**config.mk**
```make
export PLATFORM = asap7
export DESIGN_NAME = time_set_ctrl
export DESIGN_NICKNAME = d
export VERILOG_FILES = /design/src/rtl/time_set_ctrl.sv
export SDC_FILE = /design/constraint.sdc
export NUM_CORES = 1
export LEC_CHECK = 0
export ABC_CLOCK_PERIOD_IN_PS = 490
export BUFFER_PORTS_ARGS = -buffer_cell BUFx4_ASAP7_75t_R
export CAP_MARGIN = 20
export CORE_MARGIN = 2
export CORE_UTILIZATION = 46
export CORNER = TC
export DETAILED_ROUTE_END_ITERATION = 7
export HOLD_SLACK_MARGIN = 6.0
export PLACE_DENSITY = 0.76
export SLEW_MARGIN = 20
export SYNTH_ARGS = -nofsm -noshare
export SYNTH_HDL_FRONTEND = slang
export SYNTH_SLANG_ARGS = --single-unit
```
**constraint.sdc**
```tcl
# times in ps, capacitances in fF
create_clock -name iClk -period 490 [get_ports iClk]
set_input_delay 0 -clock iClk [delete_from_list [all_inputs] [get_ports iClk]]
set_output_delay 0 -clock iClk [all_outputs]
set_load 2 [all_outputs]
```
**src/rtl/time_set_ctrl.sv**
```systemverilog
`default_nettype none
// ============================================================================
// Module  : time_set_ctrl
// Brief   : Three-field (h/m/s) time-set editor with blink and idle timeout.
// Revision: 1.0
// ============================================================================
module time_set_ctrl #(
  parameter int TIMEOUT_CNT = 1_000_000_000,
  parameter int BLINK_CNT   = 50_000_000
) (
  input  logic       iClk,
  input  logic       iRst,
  input  logic       iBtnMode,
  input  logic       iBtnUp,
  input  logic       iBtnDown,
  input  logic [4:0] iHour,
  input  logic [5:0] iMin,
  input  logic [5:0] iSec,
  output logic [4:0] oHour,
  output logic [5:0] oMin,
  output logic [5:0] oSec,
  output logic       oLoad,
  output logic       oSetMode,
  output logic [1:0] oField,
  output logic       oBlink
);

  localparam int c_IDLE_W  = $clog2(TIMEOUT_CNT);
  localparam int c_BLINK_W = $clog2(BLINK_CNT);
  localparam logic [c_IDLE_W-1:0]  c_IDLE_MAX  = c_IDLE_W'(TIMEOUT_CNT - 1);
  localparam logic [c_BLINK_W-1:0] c_BLINK_MAX = c_BLINK_W'(BLINK_CNT - 1);

  // State codes double as the oField value.
  localparam logic [1:0] c_RUN      = 2'd0;
  localparam logic [1:0] c_SET_HOUR = 2'd1;
  localparam logic [1:0] c_SET_MIN  = 2'd2;
  localparam logic [1:0] c_SET_SEC  = 2'd3;

  logic [1:0]           r_state;
  logic [1:0]           w_state_nxt;
  logic [4:0]           r_hour, w_hour_nxt;
  logic [5:0]           r_min, w_min_nxt;
  logic [5:0]           r_sec, w_sec_nxt;
  logic                 r_load, w_load_nxt;
  logic                 r_set_mode, w_set_mode_nxt;
  logic                 r_blink, w_blink_nxt;
  logic [c_IDLE_W-1:0]  r_idle, w_idle_nxt;
  logic [c_BLINK_W-1:0] r_blink_cnt, w_blink_cnt_nxt;

  logic w_tick;
  logic w_up;
  logic w_down;
  logic w_timeout;

  assign w_tick    = iBtnMode | iBtnUp | iBtnDown;
  assign w_up      = iBtnUp & ~iBtnDown & ~iBtnMode;
  assign w_down    = iBtnDown & ~iBtnUp & ~iBtnMode;
  assign w_timeout = ~w_tick && (r_idle == c_IDLE_MAX);

  always_ff @(posedge iClk or posedge iRst) begin
    if (iRst) begin
      r_state <= c_RUN;
    end else begin
      r_state <= w_state_nxt;
    end
  end

  always_comb begin
    w_state_nxt = r_state;
    case (r_state)
      c_RUN: begin
        if (iBtnMode) w_state_nxt = c_SET_HOUR;
      end
      c_SET_HOUR: begin
        if (iBtnMode)       w_state_nxt = c_SET_MIN;
        else if (w_timeout) w_state_nxt = c_RUN;
      end
      c_SET_MIN: begin
        if (iBtnMode)       w_state_nxt = c_SET_SEC;
        else if (w_timeout) w_state_nxt = c_RUN;
      end
      default: begin
        if (iBtnMode || w_timeout) w_state_nxt = c_RUN;
      end
    endcase
  end

  always_comb begin
    w_hour_nxt      = r_hour;
    w_min_nxt       = r_min;
    w_sec_nxt       = r_sec;
    w_load_nxt      = (r_state == c_SET_SEC) && iBtnMode;
    w_set_mode_nxt  = (w_state_nxt != c_RUN);
    w_idle_nxt      = r_idle;
    w_blink_nxt     = r_blink;
    w_blink_cnt_nxt = r_blink_cnt;

    case (r_state)
      c_RUN: begin
        if (iBtnMode) begin
          w_hour_nxt = iHour;
          w_min_nxt  = iMin;
          w_sec_nxt  = iSec;
        end
      end
      c_SET_HOUR: begin
        if (w_up)   w_hour_nxt = (r_hour == 5'd23) ? 5'd0 : r_hour + 5'd1;
        if (w_down) w_hour_nxt = (r_hour == 5'd0) ? 5'd23 : r_hour - 5'd1;
      end
      c_SET_MIN: begin
        if (w_up)   w_min_nxt = (r_min == 6'd59) ? 6'd0 : r_min + 6'd1;
        if (w_down) w_min_nxt = (r_min == 6'd0) ? 6'd59 : r_min - 6'd1;
      end
      default: begin
        if (w_up)   w_sec_nxt = (r_sec == 6'd59) ? 6'd0 : r_sec + 6'd1;
        if (w_down) w_sec_nxt = (r_sec == 6'd0) ? 6'd59 : r_sec - 6'd1;
      end
    endcase

    if (w_state_nxt == c_RUN || w_tick) begin
      w_idle_nxt = '0;
    end else begin
      w_idle_nxt = r_idle + c_IDLE_W'(1);
    end

    // A change of selected field restarts the blink phase lit.
    if (w_state_nxt == c_RUN) begin
      w_blink_nxt     = 1'b0;
      w_blink_cnt_nxt = '0;
    end else if (w_state_nxt != r_state) begin
      w_blink_nxt     = 1'b1;
      w_blink_cnt_nxt = '0;
    end else if (r_blink_cnt == c_BLINK_MAX) begin
      w_blink_nxt     = ~r_blink;
      w_blink_cnt_nxt = '0;
    end else begin
      w_blink_cnt_nxt = r_blink_cnt + c_BLINK_W'(1);
    end
  end

  always_ff @(posedge iClk or posedge iRst) begin
    if (iRst) begin
      r_hour      <= '0;
      r_min       <= '0;
      r_sec       <= '0;
      r_load      <= 1'b0;
      r_set_mode  <= 1'b0;
      r_blink     <= 1'b0;
      r_idle      <= '0;
      r_blink_cnt <= '0;
    end else begin
      r_hour      <= w_hour_nxt;
      r_min       <= w_min_nxt;
      r_sec       <= w_sec_nxt;
      r_load      <= w_load_nxt;
      r_set_mode  <= w_set_mode_nxt;
      r_blink     <= w_blink_nxt;
      r_idle      <= w_idle_nxt;
      r_blink_cnt <= w_blink_cnt_nxt;
    end
  end

  assign oHour    = r_hour;
  assign oMin     = r_min;
  assign oSec     = r_sec;
  assign oLoad    = r_load;
  assign oSetMode = r_set_mode;
  assign oField   = r_state;
  assign oBlink   = r_blink;

endmodule
`default_nettype wire
```
**asap7_excerpts/config.mk**
```make
# Excerpt of asap7/config.mk
# The design's config.mk overrides what is set with ?=.
export DONT_USE_CELLS          = *x1p*_ASAP7* *xp*_ASAP7*
export DONT_USE_CELLS          += SDF* ICG*
export PLACE_DENSITY ?= 0.60
export MIN_ROUTING_LAYER       ?= M2
export MIN_CLK_ROUTING_LAYER   ?= M4
export MAX_ROUTING_LAYER       ?= M7
```
**asap7_excerpts/tech.lef**
```lef
# Excerpt of asap7/lef/asap7_tech_1x_201209.lef
LAYER M2
  TYPE ROUTING ;
  DIRECTION HORIZONTAL ;
  WIDTH 0.018 ;
  PITCH 0.045 0.036 ;
END M2
LAYER M3
  TYPE ROUTING ;
  DIRECTION VERTICAL ;
  PITCH 0.036 ;
  WIDTH 0.018 ;
END M3
LAYER M4
  TYPE ROUTING ;
  DIRECTION HORIZONTAL ;
  PITCH 0.048 ;
  WIDTH 0.024 ;
END M4
LAYER M5
  TYPE ROUTING ;
  DIRECTION VERTICAL ;
  PITCH 0.048 ;
  WIDTH 0.024 ;
END M5
LAYER M6
  TYPE ROUTING ;
  DIRECTION HORIZONTAL ;
  PITCH 0.064 ;
  WIDTH 0.032 ;
END M6
LAYER M7
  TYPE ROUTING ;
  DIRECTION VERTICAL ;
  PITCH 0.064 ;
  WIDTH 0.032 ;
  TYPE ROUTING ;
  DIRECTION VERTICAL ;
END M7
# Excerpt of asap7/lef/asap7sc7p5t_28_R_1x_220121a.lef
SITE asap7sc7p5t
  CLASS CORE ;
  SIZE 0.054 BY 0.270 ;
END asap7sc7p5t
```
**asap7_excerpts/setRC.tcl**
```tcl
# Excerpt of asap7/setRC.tcl
# Resistance in kohm and capacitance in fF, per um of wire. Final timing uses extracted values instead.
set_layer_rc -layer M2 -resistance 4.62311E-02 -capacitance 1.84542E-01
set_layer_rc -layer M3 -resistance 3.63251E-02 -capacitance 1.53955E-01
set_layer_rc -layer M4 -resistance 2.03083E-02 -capacitance 1.89434E-01
set_layer_rc -layer M5 -resistance 1.93005E-02 -capacitance 1.71593E-01
set_layer_rc -layer M6 -resistance 1.18619E-02 -capacitance 1.76146E-01
set_layer_rc -layer M7 -resistance 1.25311E-02 -capacitance 1.47030E-01
set_wire_rc -signal -resistance 3.23151E-02 -capacitance 1.73323E-01
set_wire_rc -clock -resistance 5.13971E-02 -capacitance 1.44549E-01
```
**asap7_excerpts/cells.lib**
```liberty
/* An excerpt, not the whole library; the values are those that the flow read. It holds, for a
   selection of cell families, the type with the most instances after synthesis of the first run. It
   also covers part of the worst setup path after layout of the first run. Delay tables are given
   for some arcs of that path, cut to the rows and columns near its slews and loads. Units and
   nominal conditions, the same in each file, are given once. Other cells, attributes and tables are
   omitted. */
/* asap7/lib/NLDM/asap7sc7p5t_INVBUF_RVT_TT_nldm_220122.lib.gz */
library (asap7sc7p5t_INVBUF_RVT_TT_nldm_211120) {
  delay_model : table_lookup;
  capacitive_load_unit (1,ff);
  leakage_power_unit : "1pW";
  time_unit : "1ps";
  voltage_unit : "1V";
  nom_temperature : 25;
  nom_voltage : 0.7;
  operating_conditions (PVT_0P7V_25C) {
    process : 1;
    temperature : 25;
    voltage : 0.7;
  }
  cell (INVx1_ASAP7_75t_R) {
    area : 0.04374;
    leakage_power () {
      value : 51.1588;
    }
    pin (Y) {
      direction : output;
      function : "!A";
    }
    pin (A) {
      direction : input;
      capacitance : 0.619928;
    }
  }
}
/* asap7/lib/NLDM/asap7sc7p5t_OA_RVT_TT_nldm_211120.lib.gz */
library (asap7sc7p5t_OA_RVT_TT_nldm_211120) {
  lu_table_template (delay_template_7x7_x1) {
    variable_1 : input_net_transition;
    variable_2 : total_output_net_capacitance;
  }
  cell (OA31x2_ASAP7_75t_R) {
    area : 0.2187;
    pin (Y) {
      direction : output;
      function : "(A1 * B1) + (A2 * B1) + (A3 * B1)";
      timing () {
        related_pin : "A1";
        timing_sense : positive_unate;
        timing_type : combinational;
        cell_rise (delay_template_7x7_x1) {
          index_1 ("40, 80");
          index_2 ("23.04, 46.08");
          values ( \
            "84.6528, 130.454", \
            "95.2222, 141.029" \
          );
        }
      }
    }
    pin (A1) {
      direction : input;
      capacitance : 0.881756;
    }
    pin (A2) {
      direction : input;
      capacitance : 0.886317;
    }
    pin (A3) {
      direction : input;
      capacitance : 1.06364;
    }
    pin (B1) {
      direction : input;
      capacitance : 0.5018;
    }
  }
}
/* asap7/lib/NLDM/asap7sc7p5t_SEQ_RVT_TT_nldm_220123.lib */
library (asap7sc7p5t_SEQ_RVT_TT_nldm_220123) {
  lu_table_template (delay_template_7x7) {
    variable_1 : input_net_transition;
    variable_2 : total_output_net_capacitance;
  }
  cell (DFFASRHQNx1_ASAP7_75t_R) {
    area : 0.37908;
    leakage_power () {
      value : 288.555;
    }
    pin (QN) {
      direction : output;
      function : "IQN";
      timing () {
        related_pin : "CLK";
        timing_sense : non_unate;
        timing_type : rising_edge;
        cell_rise (delay_template_7x7) {
          index_1 ("20, 40");
          index_2 ("1.44, 2.88, 5.76");
          values ( \
            "61.5683, 70.0939, 84.197", \
            "67.1315, 75.668, 89.7751" \
          );
        }
      }
    }
    pin (CLK) {
      direction : input;
      capacitance : 0.462899;
    }
    pin (D) {
      direction : input;
      capacitance : 0.561679;
    }
    pin (RESETN) {
      direction : input;
      capacitance : 0.73979;
    }
    pin (SETN) {
      direction : input;
      capacitance : 1.07945;
    }
    ff (IQN,IQNN) {
      clear : "!SETN";
      clocked_on : "CLK";
      next_state : "!D";
      preset : "!RESETN";
    }
  }
}
/* asap7/lib/NLDM/asap7sc7p5t_SIMPLE_RVT_TT_nldm_211120.lib.gz */
library (asap7sc7p5t_SIMPLE_RVT_TT_nldm_211120) {
  lu_table_template (delay_template_7x7_x1) {
    variable_1 : input_net_transition;
    variable_2 : total_output_net_capacitance;
  }
  cell (AND4x2_ASAP7_75t_R) {
    area : 0.11664;
    pin (Y) {
      direction : output;
      function : "(A * B * C * D)";
      timing () {
        related_pin : "A";
        timing_sense : positive_unate;
        timing_type : combinational;
        cell_rise (delay_template_7x7_x1) {
          index_1 ("160, 320");
          index_2 ("1.44, 2.88");
          values ( \
            "64.2386, 69.2081", \
            "82.1692, 87.5364" \
          );
        }
      }
    }
    pin (A) {
      direction : input;
      capacitance : 0.594102;
    }
    pin (B) {
      direction : input;
      capacitance : 0.551155;
    }
    pin (C) {
      direction : input;
      capacitance : 0.548683;
    }
    pin (D) {
      direction : input;
      capacitance : 0.565816;
    }
  }
  cell (OR3x1_ASAP7_75t_R) {
    area : 0.08748;
    leakage_power () {
      value : 98.7865;
    }
    pin (Y) {
      direction : output;
      function : "(A) + (B) + (C)";
    }
    pin (A) {
      direction : input;
      capacitance : 0.591509;
    }
    pin (B) {
      direction : input;
      capacitance : 0.553062;
    }
    pin (C) {
      direction : input;
      capacitance : 0.553348;
    }
  }
  cell (OR5x1_ASAP7_75t_R) {
    area : 0.11664;
    pin (Y) {
      direction : output;
      function : "(A) + (B) + (C) + (D) + (E)";
      timing () {
        related_pin : "A";
        timing_sense : positive_unate;
        timing_type : combinational;
        cell_rise (delay_template_7x7_x1) {
          index_1 ("20, 40, 80, 160");
          index_2 ("2.88, 5.76");
          values ( \
            "30.6748, 42.0995", \
            "35.9487, 47.375", \
            "42.7262, 54.2823", \
            "51.7212, 63.2264" \
          );
        }
      }
      timing () {
        related_pin : "E";
        timing_sense : positive_unate;
        timing_type : combinational;
        cell_rise (delay_template_7x7_x1) {
          index_1 ("40, 80");
          index_2 ("2.88, 5.76");
          values ( \
            "40.048, 51.8542", \
            "49.0437, 60.7845" \
          );
        }
      }
    }
    pin (A) {
      direction : input;
      capacitance : 0.516661;
    }
    pin (B) {
      direction : input;
      capacitance : 0.469667;
    }
    pin (C) {
      direction : input;
      capacitance : 0.468006;
    }
    pin (D) {
      direction : input;
      capacitance : 0.468636;
    }
    pin (E) {
      direction : input;
      capacitance : 0.505944;
    }
  }
}
```
## Use of the excerpt's cells after synthesis of the first run

Cells by type:

| cell | count | area of all instances (µm²) |
|---|---|---|
| DFFASRHQNx1 | 78 | 29.568 |
| OR3x1 | 42 | 3.674 |
| INVx1 | 33 | 1.443 |
| AND4x2 | 21 | 2.449 |
| OR5x1 | 7 | 0.816 |
| OA31x2 | 2 | 0.437 |
| other types (30) | 295 | 31.624 |
| total | 478 | 70.013 |

## Cell delays on the worst setup path of the routed design of the first run

Loads are pin plus wire capacitance. Wire resistance can move a delay away from a plain table lookup.

| launch | value |
|---|---|
| path type | register to register |
| clock arrival at the launching flip-flop | 62.9 ps |

Arc by arc:

| cell | arc | edge in and out | input wire delay (ps) | slew at the input (ps) | fanout | load capacitance (fF) | cell delay (ps) | output arrival (ps) |
|---|---|---|---|---|---|---|---|---|
| DFFASRHQNx1 | CLK -> QN | rise -> rise | 0.0 | 22.3 | 5 | 4.27 | 77.4 | 140.3 |
| OR5x1 | A -> Y | rise -> rise | 0.2 | 52.7 | 6 | 4.31 | 43.5 | 184.1 |
| OR5x1 | E -> Y | rise -> rise | 0.5 | 43.9 | 6 | 5.25 | 50.3 | 235.0 |
| OA31x2 | A1 -> Y | rise -> rise | 0.7 | 52.4 | 57 | 41.62 | 119.8 | 355.4 |
| AND4x2 | A -> Y | rise -> rise | 13.4 | 205.4 | 1 | 0.75 | 66.9 | 435.7 |

| at the end point | value |
|---|---|
| data arrival time | 435.8 ps |
| required time | 535.7 ps |
| slack | 100.0 ps |

==> out/metrics.yaml, run 1 <==
synth:
  yosysTopAreaCell: "DFFASRHQNx1"
  synth_cell_type_count: 36
  synth_most_common_cell: "DFFASRHQNx1"
  syn_area_sq_um: 70.01
  synth.area.top_cells: "DFFASRHQNx1, OR3x1, OAI21x1"
  yosysWarnings: 1
  async_reset_ff_share_pct: 100.0
  synth_top_cell_area_share_pct: 42.23
  synth_area_per_cell_sq_um: 0.1465
  synthFlopType: "DFFASRHQNx1"
  synth.ff_latch_count: 78
  yosysSeqAreaShare_pct: 42.23
  syn_inst: 478
  synthTopCellsByCount: "DFFASRHQNx1, OR3x1, INVx1"
layout:
  layout.nets: 644
  final_layout_size_suffix_gt1_share_pct: 32.75
  fin_cells: 716
  final_util_pct: 55.47
  syn_to_final_growth_pct: 17.99
  fillers: 723
  diodes: 0
clocking:
  h-tree-depth: 3
  cts_buffers: 9
  cts_setup_buffers: 0
  cts_tree: "done"
  cts_max_path_buffers: 2
  cts_root_buffer: "BUFx4"
  clk_pin_slew_ps: 22
  ctsResizeCount: 0
  hold_buffers: 40
  clk_latency_ps: 64
  cts_num_sinks: 78
setup_path:
  startpoint_type: "register"
  worst-path-stages: 4
  crit_arrival_ps: 436
  worstPathMaxFanout: 57
  endpoint_kind: "register"
  worst_path_largest_cell_delay_ps: 120
  required_ps: 536
  slowest_stage: "OA31x2"
  path_class: "register to register"
  worstPathCellList: "OR5x1 -> OR5x1 -> OA31x2 -> AND4x2"
  ff2ff_path_depth: 4
  crit_family: "simple AND/OR/NAND/NOR gates"
  worst_path_most_repeated_cell: "OR5x1"
  critical_path_buf_inv_count: 0
sta:
  setup-tns-final_ps: 0
  fmax_ghz: 2.564
  rsz0062_at_grt: "false"
  max-slew-margin-rel_pct: 31.93
  hold_violations: 0
  final_max_slew_viol_count: 0
  timing.final.crit_share_pct: 79.60
  final-setup-viol-count: 0
  period_minus_slack_ps: 390.0
  setup_slack_ps: 99.95
  skew_ps: 4.444
  max_slew.worst_pin.slew_ps: 217.8
route:
  route.detailed.wl_per_inst_microns: 1.920
  wl_microns: 1375
  ant_nets: 0
  drc: 0
  viasPerCell: 7.271
  vias: 5206
  first_pass_iters: 4
  drt-initial-drc-count: 183
floorplan:
  dieArea_sq_um: 266.9
  coreArea_sq_um: 148.9
  die_y_microns: 16.34
  die_w_microns: 16.34
  io_pins: 44
  initial_utilization_pct: 47.01
  num_rows: 45
run:
  cap_viol_max_count: 0
outcome:
  status: "finished clean"
place:
  placed_cells: 660
  dp_hpwl_microns: 955.9
  post-place-ws_ps: 107.5
  place.gp.congestion: 0.5356
  port_buffers: 43
hold_path:
  holdPathStages: 4
  hold_path_class: "input pin to register"
power:
  total_power_uw: 568.6
  p_leak_nw: 55.92
  peakVddDrop_uv: 2268
  p_per_area_nw_per_um2: 6882
global_routing:
  gr-total-overflow: 0
  grt_pass1_wl_microns: 2262
  grt_pass1_vias: 4739
  grt_max_degree: 58
  grt_use_total_pct: 6.296
-- worst reg2reg max path, stage delays in order, from the launching register on --
cell and delay (ps):
DFFASRHQNx1 77, OR5x1 44, OR5x1 51, OA31x2 120, AND4x2 80
-- sequential cells by signal, summed over array words and instances (netlist names) --
signal	flops
r_idle	30
r_blink_cnt	26
oMin	6
oSec	6
oHour	5
oField	2
oBlink	1
oLoad	1
oSetMode	1
-- kinds of logic after synthesis --
| logic type | Yosys count | share of synthesized area [%] |
|---|---|---|
| AND/OR/NAND/NOR | 210 | 28.90 |
| XOR/XNOR | 27 | 6.185 |
| other | 1 | 0.06247 |
| AO/OA/AOI/OAI | 97 | 16.68 |
| buffers and inverters | 65 | 5.935 |
| flip-flops | 78 | 42.23 |
-- layout make-up --
| type | count | area (sq um) | area share, % |
|---|---|---|---|
| Clock buffer | 12 | 1.341 | 1.624 |
| Tie cell | 78 | 3.412 | 4.130 |
| Timing Repair Buffer | 88 | 7.727 | 9.354 |
| Multi-Input combinational cell | 334 | 36.25 | 43.88 |
| Sequential cell | 78 | 29.57 | 35.79 |
| Tap cell | 90 | 2.624 | 3.177 |
| Inverter | 33 | 1.458 | 1.765 |
| Clock inverter | 3 | 0.2333 | 0.2824 |
-- placed cells by master, fill, tap and decap left out, types with 6 or more instances in the layout --
cell,instances
BUFx4,52
AND3x2,8
NOR2x1,9
OR2x2,13
OA21x2,14
AOI21x1,6
OR3x1,42
OR4x1,21
INVx1,32
XNOR2x2,9
AO22x1,13
TIEHIx1,78
NAND2x1,27
AO21x1,14
OAI21x1,27
OA211x2,8
AND4x2,21
XOR2x2,18
AND2x2,7
AND3x1,25
DFFASRHQNx1,78
AND4x1,26
BUFx2,42
OR5x1,7
-- final timing paths --
check	startpoint	endpoint	slack [ps]
min in group asynchronous	iRst	oHour[0]	23
max	r_idle[0]	r_blink_cnt[15]	100
max in group asynchronous	iRst	r_blink_cnt[15]	330
max reg2reg	r_idle[0]	r_blink_cnt[15]	100
min	iMin[0]	oMin[0]	9
min reg2reg	r_blink_cnt[6]	r_blink_cnt[6]	70
-- power breakdown --
group	internal, mW	switching (mW)
sequential	0.158	0.0464
combinational	0.126	0.124
clock	0.0512	0.0630
total	0.335	0.233
-- metrics by stage --
step | hold WS [ps] | instance area (sq um)
6_report | 9.217 | 82.61
5_1_grt | 6.036 | 82.61
4_1_cts | 6.157 | 82.54
3_5_place_dp | 35.08 | 78.05
3_3_place_gp | 35.03 | 78.05
2_1_floorplan | 8.725 | 73.38
-- metal layers --
layer | vias to the layer above | wire [microns] | GRT usage, % | share of wire, %
M1 | 1955 | - | - | -
M2 | 2907 | 521 | 14.40 | 38
M3 | 295 | 698 | 12.68 | 51
M4 | 49 | 111 | 1.982 | 8.1
M5 | 0 | 45 | 1.497 | 3.3
M6 | 0 | 0 | 0 | 0
M7 | - | 0 | 0 | 0
Power figures use the tool's default switching activity.
==> run 2, diff against run 1 <==
--- a/config.mk
+++ b/config.mk
@@ -5,7 +5,8 @@
 export SDC_FILE = /design/constraint.sdc
 export NUM_CORES = 1
 export LEC_CHECK = 0
-export ABC_CLOCK_PERIOD_IN_PS = 490
+export ABC_AREA = 1
+export ABC_CLOCK_PERIOD_IN_PS = 330
 export BUFFER_PORTS_ARGS = -buffer_cell BUFx4_ASAP7_75t_R
 export CAP_MARGIN = 20
 export CORE_MARGIN = 2
@@ -13,7 +14,7 @@
 export CORNER = TC
 export DETAILED_ROUTE_END_ITERATION = 7
 export HOLD_SLACK_MARGIN = 6.0
-export PLACE_DENSITY = 0.76
+export PLACE_DENSITY = 0.78
 export SLEW_MARGIN = 20
 export SYNTH_ARGS = -nofsm -noshare
 export SYNTH_HDL_FRONTEND = slang
==> constraint.sdc (replaced) <==
# times in ps, capacitances in fF
create_clock -name iClk -period 330 [get_ports iClk]
set_input_delay 0 -clock iClk [delete_from_list [all_inputs] [get_ports iClk]]
set_output_delay 0 -clock iClk [all_outputs]
set_load 2 [all_outputs]
==> run 2 against run 1 <==
Wire length increased by 10%. Clock power increased by 49%. Sequential power increased by 39%. Design area increased by 17%. Hold slack got worse by 0.28 ps. Critical endpoint is now r_blink_cnt[21].
==> out/metrics.yaml, run 2 <==
power:
  total_power_uw: 918.3  # +62%
  p_per_area_nw_per_um2: 9496  # +38%
  p_leak_nw: 67.31  # +20%
  peakVddDrop_uv: 3045  # +34%
synth:
  synth.ff_latch_count: 78  # unchanged
  syn_inst: 611  # +28%
  syn_area_sq_um: 81.07  # +16%
  yosysWarnings: 1  # unchanged
  synth_most_common_cell: "NOR2x1"
  synth-compound-area-share_pct: 12.05  # -4.6 points
  synth_comb_area_leader: "simple AND/OR/NAND/NOR gates"
  synth_top_cell_area_share_pct: 36.47  # -5.8 points
  yosysSeqAreaShare_pct: 36.47  # -5.8 points
  synth_area_per_cell_sq_um: 0.1327  # -9.4%
  synthFlopType: "DFFASRHQNx1"
  yosysTopAreaCell: "DFFASRHQNx1"
  synth.area.top_cells: "DFFASRHQNx1, NOR2x1, NAND2x1"
  synth_cell_type_count: 34  # -5.6%
  synth_adder_area_share_pct: 0  # unchanged
  synthSimpleGateAreaFrac_pct: 36.13  # +7.2 points
  synth_xor_area_share_pct: 8.309  # +2.1 points
  synthTopCellsByCount: "NOR2x1, INVx1, NAND2x1"
  async_reset_ff_share_pct: 100.0  # unchanged
floorplan:
  num_rows: 48  # +6.7%
  dieArea_sq_um: 298.4  # +12%
  initial_utilization_pct: 47.47  # +0.46 points
  io_pins: 44  # unchanged
  die_y_microns: 17.28  # +5.7%
  coreArea_sq_um: 170.8  # +15%
  die_w_microns: 17.28  # +5.7%
route:
  ant_nets: 0  # unchanged
  drc: 0  # unchanged
  vias: 5584  # +7.3%
  route.detailed.wl_per_inst_microns: 1.705  # -11%
  drt-initial-drc-count: 109  # -40%
  wl_microns: 1516  # +10%
  first_pass_iters: 4  # unchanged
  viasPerCell: 6.281  # -14%
sta:
  period_minus_slack_ps: 313.6  # -76.49 ps
  max_slew.worst_pin.slew_ps: 180.7  # -37.16 ps
  max-slew-margin-rel_pct: 43.54  # +12 points
  setup-tns-final_ps: 0  # unchanged
  final_max_slew_viol_count: 0  # unchanged
  hold_violations: 0  # unchanged
  fmax_ghz: 3.189  # +24%
  skew_ps: 5.328  # +0.8838 ps
  rsz0062_at_grt: "false"
  timing.final.crit_share_pct: 95.02  # +15 points
  final-setup-viol-count: 0  # unchanged
layout:
  layout.cells.most_common: "NOR2x1"
  diodes: 0  # unchanged
  final_util_pct: 56.63  # +1.2 points
  fin_area_sq_um: 96.71  # +17%
  largestRegisters: "r_idle: 30 flops, r_blink_cnt: 26 flops"
  syn_to_final_growth_pct: 19.30
  fillers: 859  # +19%
  largest_reg_flops: 30  # unchanged
  layout.nets: 811  # +26%
  layout_common_cells: "NOR2x1, INVx1, NAND2x1, DFFASRHQNx1, TIEHIx1"
  largest_register: "r_idle"
  final_layout_size_suffix_gt1_share_pct: 29.76  # -3.0 points
  fin_cells: 889  # +24%
global_routing:
  gr-total-overflow: 0  # unchanged
  grt_pass1_wl_microns: 2504  # +11%
  grt_pass1_vias: 5375  # +13%
  grt_use_total_pct: 6.251  # -0.045 points
  grt_max_degree: 39  # -33%
setup_path:
  startpoint_type: "register"
  crit_arrival_ps: 358  # -78 ps
  required_ps: 374  # -161 ps
  endpoint_kind: "register"
  path_class: "register to register"
  rr_startpoint: "r_blink_cnt[0]"
  ff2ff_path_depth: 10  # +6
  worstPathCellList: "NOR2x2 -> AND2x4 -> NAND2x2 -> NOR2x2 -> AND2x2 -> INVx1 -> NOR2x1 -> INVx2 -> NAND2x2 -> NOR3x1"
  slowest_stage: "DFFASRHQNx1"
  worst_path_largest_cell_delay_ps: 75  # -45 ps
  r2r_slack_ps: 16  # -84 ps
  worstPathMaxFanout: 8  # -86%
  r2r_end: "r_blink_cnt[21]"
clocking:
  h-tree-depth: 3  # unchanged
  cts_max_path_buffers: 2  # unchanged
  cts_tree: "done"
  clk_latency_ps: 66  # about the same
  cts_num_sinks: 78  # unchanged
  cts_buffers: 9  # unchanged
  clk_pin_slew_ps: 25  # +3 ps
  cts_root_buffer: "BUFx4"
hold_path:
  hold-path-endpoint: "oSec[4]"
  hold_path_class: "input pin to register"
  holdPathStages: 6  # +2
  hold_path_startpoint: "iSec[4]"
place:
  dp_hpwl_microns: 1155  # +21%
  port_buffers: 43  # unchanged
  placed_area_sq_um: 91.64  # +17%
  placed_cells: 831  # +26%
  place.gp.congestion: 0.5698  # +6.4%
outcome:
  status: "finished clean"
run:
  cap_viol_max_count: 0  # unchanged
## run 2: cell count changes after synthesis, sizes merged, moves of 19 or more
cell	before	now
NAND2	27	87
OR4	21	2
OR3	42	6
NOR2	9	116
INV	33	91
BUF	32	12
AND4	47	6
## run 2: what timing repair did
item                                    in CTS  in global routing
gates resized for setup                      0                  3
setup buffers                                0                  5
endpoints found under the hold margin       59                  0
hold buffers                                38                  0
endpoints found under the setup margin       0                 10
## run 2: cell type report
class                           count  area (sq um)  share of cell area (%)
Multi-Input combinational cell    429         45.99                   47.55
Sequential cell                    78         29.57                   30.57
Timing Repair Buffer              102         9.200                   9.513
Inverter                           91         4.214                   4.357
Tie cell                           78         3.412                   3.528
Tap cell                           96         2.799                   2.895
Clock buffer                       10         1.123                   1.161
Clock inverter                      5        0.4082                  0.4221
## run 2: kinds of logic (layout without fill, tap and decap cells)
family          count (synthesis)  after routing
simple gates                  296            296
buf+inv                       103            208
compound gates                 91             91
flops                          78             78
xor+xnor                       42             42
other cells                     1             78
## run 2: worst max path at each step
stage | start | slack [ps] | to | cells after the start
3_3_place_gp | r_blink_cnt[0] | 16 | r_blink_cnt[23] | 9
2_1_floorplan | r_blink_cnt[0] | 31 | r_blink_cnt[16] | 10
4_1_cts | r_blink_cnt[0] | 10 | r_blink_cnt[23] | 9
6_report | r_blink_cnt[0] | 16 | r_blink_cnt[21] | 10
3_5_place_dp | r_blink_cnt[0] | 12 | r_blink_cnt[23] | 9
5_1_grt | r_idle[0] | 5 | r_idle[28] | 9
## run 2: metrics by stage
stage | hold slack [ps] | setup WS (ps)
after CTS | 7.774 | 9.714
after global routing | 7.722 | 4.542
after floorplan | 8.331 | 31.15
final | 8.933 | 16.44
after global placement | 34.14 | 16.01
after detailed placement | 34.51 | 11.56
## run 2: report_power, final
| part | internal (mW) | total (mW) | leakage [nW] | switching [mW] |
|---|---|---|---|---|
| Clock | 0.0688 | 0.170 | 1.84 | 0.101 |
| Sequential | 0.234 | 0.284 | 11.6 | 0.0501 |
| Combinational | 0.222 | 0.464 | 53.8 | 0.242 |
| Total | 0.525 | 0.918 | 67.3 | 0.393 |
## run 2: worst max-delay path: cells and delay by family, from the launching register on
family	cells	cell delay, ps
simple gates	8	180
flops	1	75
buf+inv	2	33
## run 2: layer usage
| layer | global-route usage [%] | wire length, microns |
|---|---|---|
| M5 | 1.794 | 44 |
| M7 | 0 | 0 |
| M3 | 13.33 | 786 |
| M4 | 1.169 | 106 |
| M2 | 13.89 | 578 |
| M6 | 0 | 0 |
==> run 3, diff against run 2 <==
--- a/config.mk
+++ b/config.mk
@@ -9,7 +9,6 @@
 export ABC_CLOCK_PERIOD_IN_PS = 330
 export BUFFER_PORTS_ARGS = -buffer_cell BUFx4_ASAP7_75t_R
 export CAP_MARGIN = 20
-export CORE_MARGIN = 2
 export CORE_UTILIZATION = 46
 export CORNER = TC
 export DETAILED_ROUTE_END_ITERATION = 7
==> run 3 against run 2 <==
Sequential power grew 2%. Worst setup slack worse by 2.5 ps. Die area is 22% lower. Clock skew fell by 0.84 ps. Clock-buffer cell count grew 3. Core utilization down 0.070 points. Register-to-register slack worse by 3 ps. Design area rose by 0.29%. Sequential share of layout area decreased by 0.087 points. Combinational power shrank 2%. Clock power is 19% higher. Critical path type unchanged. Critical endpoint is now r_idle[16]. Highest routed layer unchanged.
==> out/metrics.yaml, run 3 (synthesis gave the netlist of run 2 again) <==
setup_path:
  worstPathMaxFanout: 22  # +14
  crit_arrival_ps: 361  # +3 ps
  worst_path_most_repeated_cell: "OAI21x1"
  startpoint_type: "register"
  endpoint_kind: "register"
  crit_family: "simple AND/OR/NAND/NOR gates"
  required_ps: 375  # about the same
  slowest_stage: "DFFASRHQNx1"
  path_class: "register to register"
  worstPathCellList: "NOR2x2 -> NAND2x2 -> NOR2x2 -> INVx2 -> OAI21x1 -> OAI21x1 -> OAI21x1 -> BUFx6f -> NOR2x1"
  worst_path_largest_cell_delay_ps: 79  # +4 ps
  critical_path_buf_inv_count: 2  # unchanged
clocking:
  clk_latency_ps: 65  # about the same
  cts_num_sinks: 78  # unchanged
  ctsResizeCount: 0  # unchanged
  h-tree-depth: 3  # unchanged
  cts_root_buffer: "BUFx4"
  clk_pin_slew_ps: 26  # about the same
  cts_setup_buffers: 0  # unchanged
  cts_max_path_buffers: 2  # unchanged
  cts_buffers: 9  # unchanged
  cts_tree: "done"
route:
  ant_nets: 0  # unchanged
  route.detailed.wl_per_inst_microns: 1.603  # -6.0%
  m2_length_microns: 532  # -8.0%
  first_pass_iters: 2  # -2
  drt-initial-drc-count: 155  # +42%
  wl_microns: 1428  # -5.8%
  dr_wl_m4_microns: 108  # +1.9%
  vias: 5533  # -0.91%
  drc: 0  # unchanged
  viasPerCell: 6.210  # -1.1%
  wl_m3_microns: 750  # -4.6%
floorplan:
  die_w_microns: 15.28  # -12%
  initial_utilization_pct: 47.28  # -0.19 points
  coreArea_sq_um: 171.5  # +0.41%
  die_y_microns: 15.28  # -12%
  num_rows: 48  # unchanged
  dieArea_sq_um: 233.3  # -22%
  io_pins: 44  # unchanged
layout:
  fillers: 853  # -0.70%
  fin_cells: 891  # +0.22%
  multi_input_area_sq_um: 45.80  # -0.41%
  final_layout_size_suffix_gt1_share_pct: 29.69  # -0.075 points
  layout.nets: 812  # +0.12%
  largest_register: "r_idle"
  largestRegisters: "r_idle: 30 flops, r_blink_cnt: 26 flops"
  seqCellArea_sq_um: 29.57  # unchanged
  fin_area_sq_um: 96.99  # +0.29%
  largest_reg_flops: 30  # unchanged
  diodes: 0  # unchanged
  layout.cells.most_common: "NOR2x1"
  final_util_pct: 56.56  # -0.070 points
  syn_to_final_growth_pct: 19.64
  layout_common_cells: "NOR2x1, INVx1, NAND2x1, DFFASRHQNx1, TIEHIx1"
global_routing:
  grt_max_degree: 55  # +41%
  grt_pass1_vias: 5391  # +0.30%
  grt_pass1_wl_microns: 2401  # -4.1%
  gr-total-overflow: 0  # unchanged
  grt_use_total_pct: 7.856  # +1.6 points
place:
  placed_cells: 835  # +0.48%
  dp_hpwl_microns: 1087  # -5.9%
  placed_area_sq_um: 92.10  # +0.51%
  port_buffers: 43  # unchanged
  place.gp.congestion: 0.5611  # -1.5%
power:
  p_sw_share_pct: 41.38  # -1.4 points
  p_leak_nw: 68.22  # +1.4%
  internal_power_uw: 553.1  # +5.3%
  peakVddDrop_uv: 3744  # +23%
  net-switching-power_uw: 390.4  # -0.71%
  pwr-share-clk_pct: 21.4  # +2.9 points
  pwr-share-seq_pct: 30.6  # -0.4 points
  power_frac_comb_pct: 48.0  # -2.6 points
  p_per_area_nw_per_um2: 9729  # +2.4%
hold_path:
  hold_path_class: "input pin to register"
sta:
  period_minus_slack_ps: 316.1  # +2.512 ps
  hold_violations: 0  # unchanged
  final-setup-viol-count: 0  # unchanged
  rsz0062_at_grt: "false"
  final_max_slew_viol_count: 0  # unchanged
  max_slew.worst_pin.slew_ps: 106.9  # -73.73 ps
  setup-tns-final_ps: 0  # unchanged
  fmax_ghz: 3.164  # -0.79%
  skew_ps: 4.491  # -0.8370 ps
  timing.final.crit_share_pct: 95.78  # +0.76 points
  max-slew-margin-rel_pct: 66.58  # +23 points
run:
  cap_viol_max_count: 0  # unchanged
outcome:
  status: "finished clean"
[run 3: cell count changes in the layout (fill, tap and decap cells not counted), moves of 2 or more]
cell / previous run / this run
INVx3: 3 / 0
BUFx10: 1 / 4
INVx4: 1 / 3
BUFx6f: 3 / 1
BUFx2: 38 / 40
[run 3: power by group through the flow]
stage	Clock (mW)	Combinational, mW	Sequential (mW)
global route	0.215	0.475	0.292
floorplan	0	0.354	0.281
finish	0.202	0.453	0.289
global placement	0	0.436	0.293
CTS	0.206	0.453	0.288
detailed placement	0	0.444	0.294
[run 3: repair_timing]
| action | CTS | global route |
|---|---|---|
| endpoints found under the setup margin | 0 | 0 |
| hold buffers | 39 | 1 |
| endpoints found under the hold margin | 48 | 1 |
[run 3: stage by stage]
stage          power (mW)  hold slack (ps)  setup WS, ps
2_1_floorplan      0.6357            8.331         31.15
3_3_place_gp       0.7286            34.35         22.90
3_5_place_dp       0.7375            34.51         15.49
4_1_cts            0.9465            6.263         16.20
5_1_grt            0.9816            6.105         1.702
6_report           0.9435            9.471         13.93
[run 3: area by class of cell]
class | count | area share (%)
Clock buffer | 13 | 1.759
Clock inverter | 3 | 0.2706
Inverter | 91 | 4.345
Multi-Input combinational cell | 429 | 47.22
Sequential cell | 78 | 30.49
Tap cell | 96 | 2.886
Tie cell | 78 | 3.518
Timing Repair Buffer | 103 | 9.516
[run 3: worst min-delay path: cells and delay by family]
kind | cells | cell delay, ps
buffers and inverters | 4 | 64
AO/OA/AOI/OAI | 2 | 27
[run 3: worst paths after layout]
kind | from | endpoint | slack, ps | cells past startpoint
setup / recovery | r_idle[0] | r_idle[16] | 14 | 9
hold / removal | iSec[2] | oSec[2] | 9 | 6
setup reg to reg | r_idle[0] | r_idle[16] | 14 | 9
hold reg to reg | r_blink_cnt[23] | r_blink_cnt[23] | 71 | 2
max in group asynchronous | iRst | r_idle[6] | 265 | 6
min in group asynchronous | iRst | r_idle[28] | 18 | 6
[run 3: layer usage]
layer	GRT usage [%]	part of all wire [%]
M2	17.63	37
M4	1.529	7.6
M7	0	0
M6	0	0
M3	16.88	53
M5	2.038	2.5
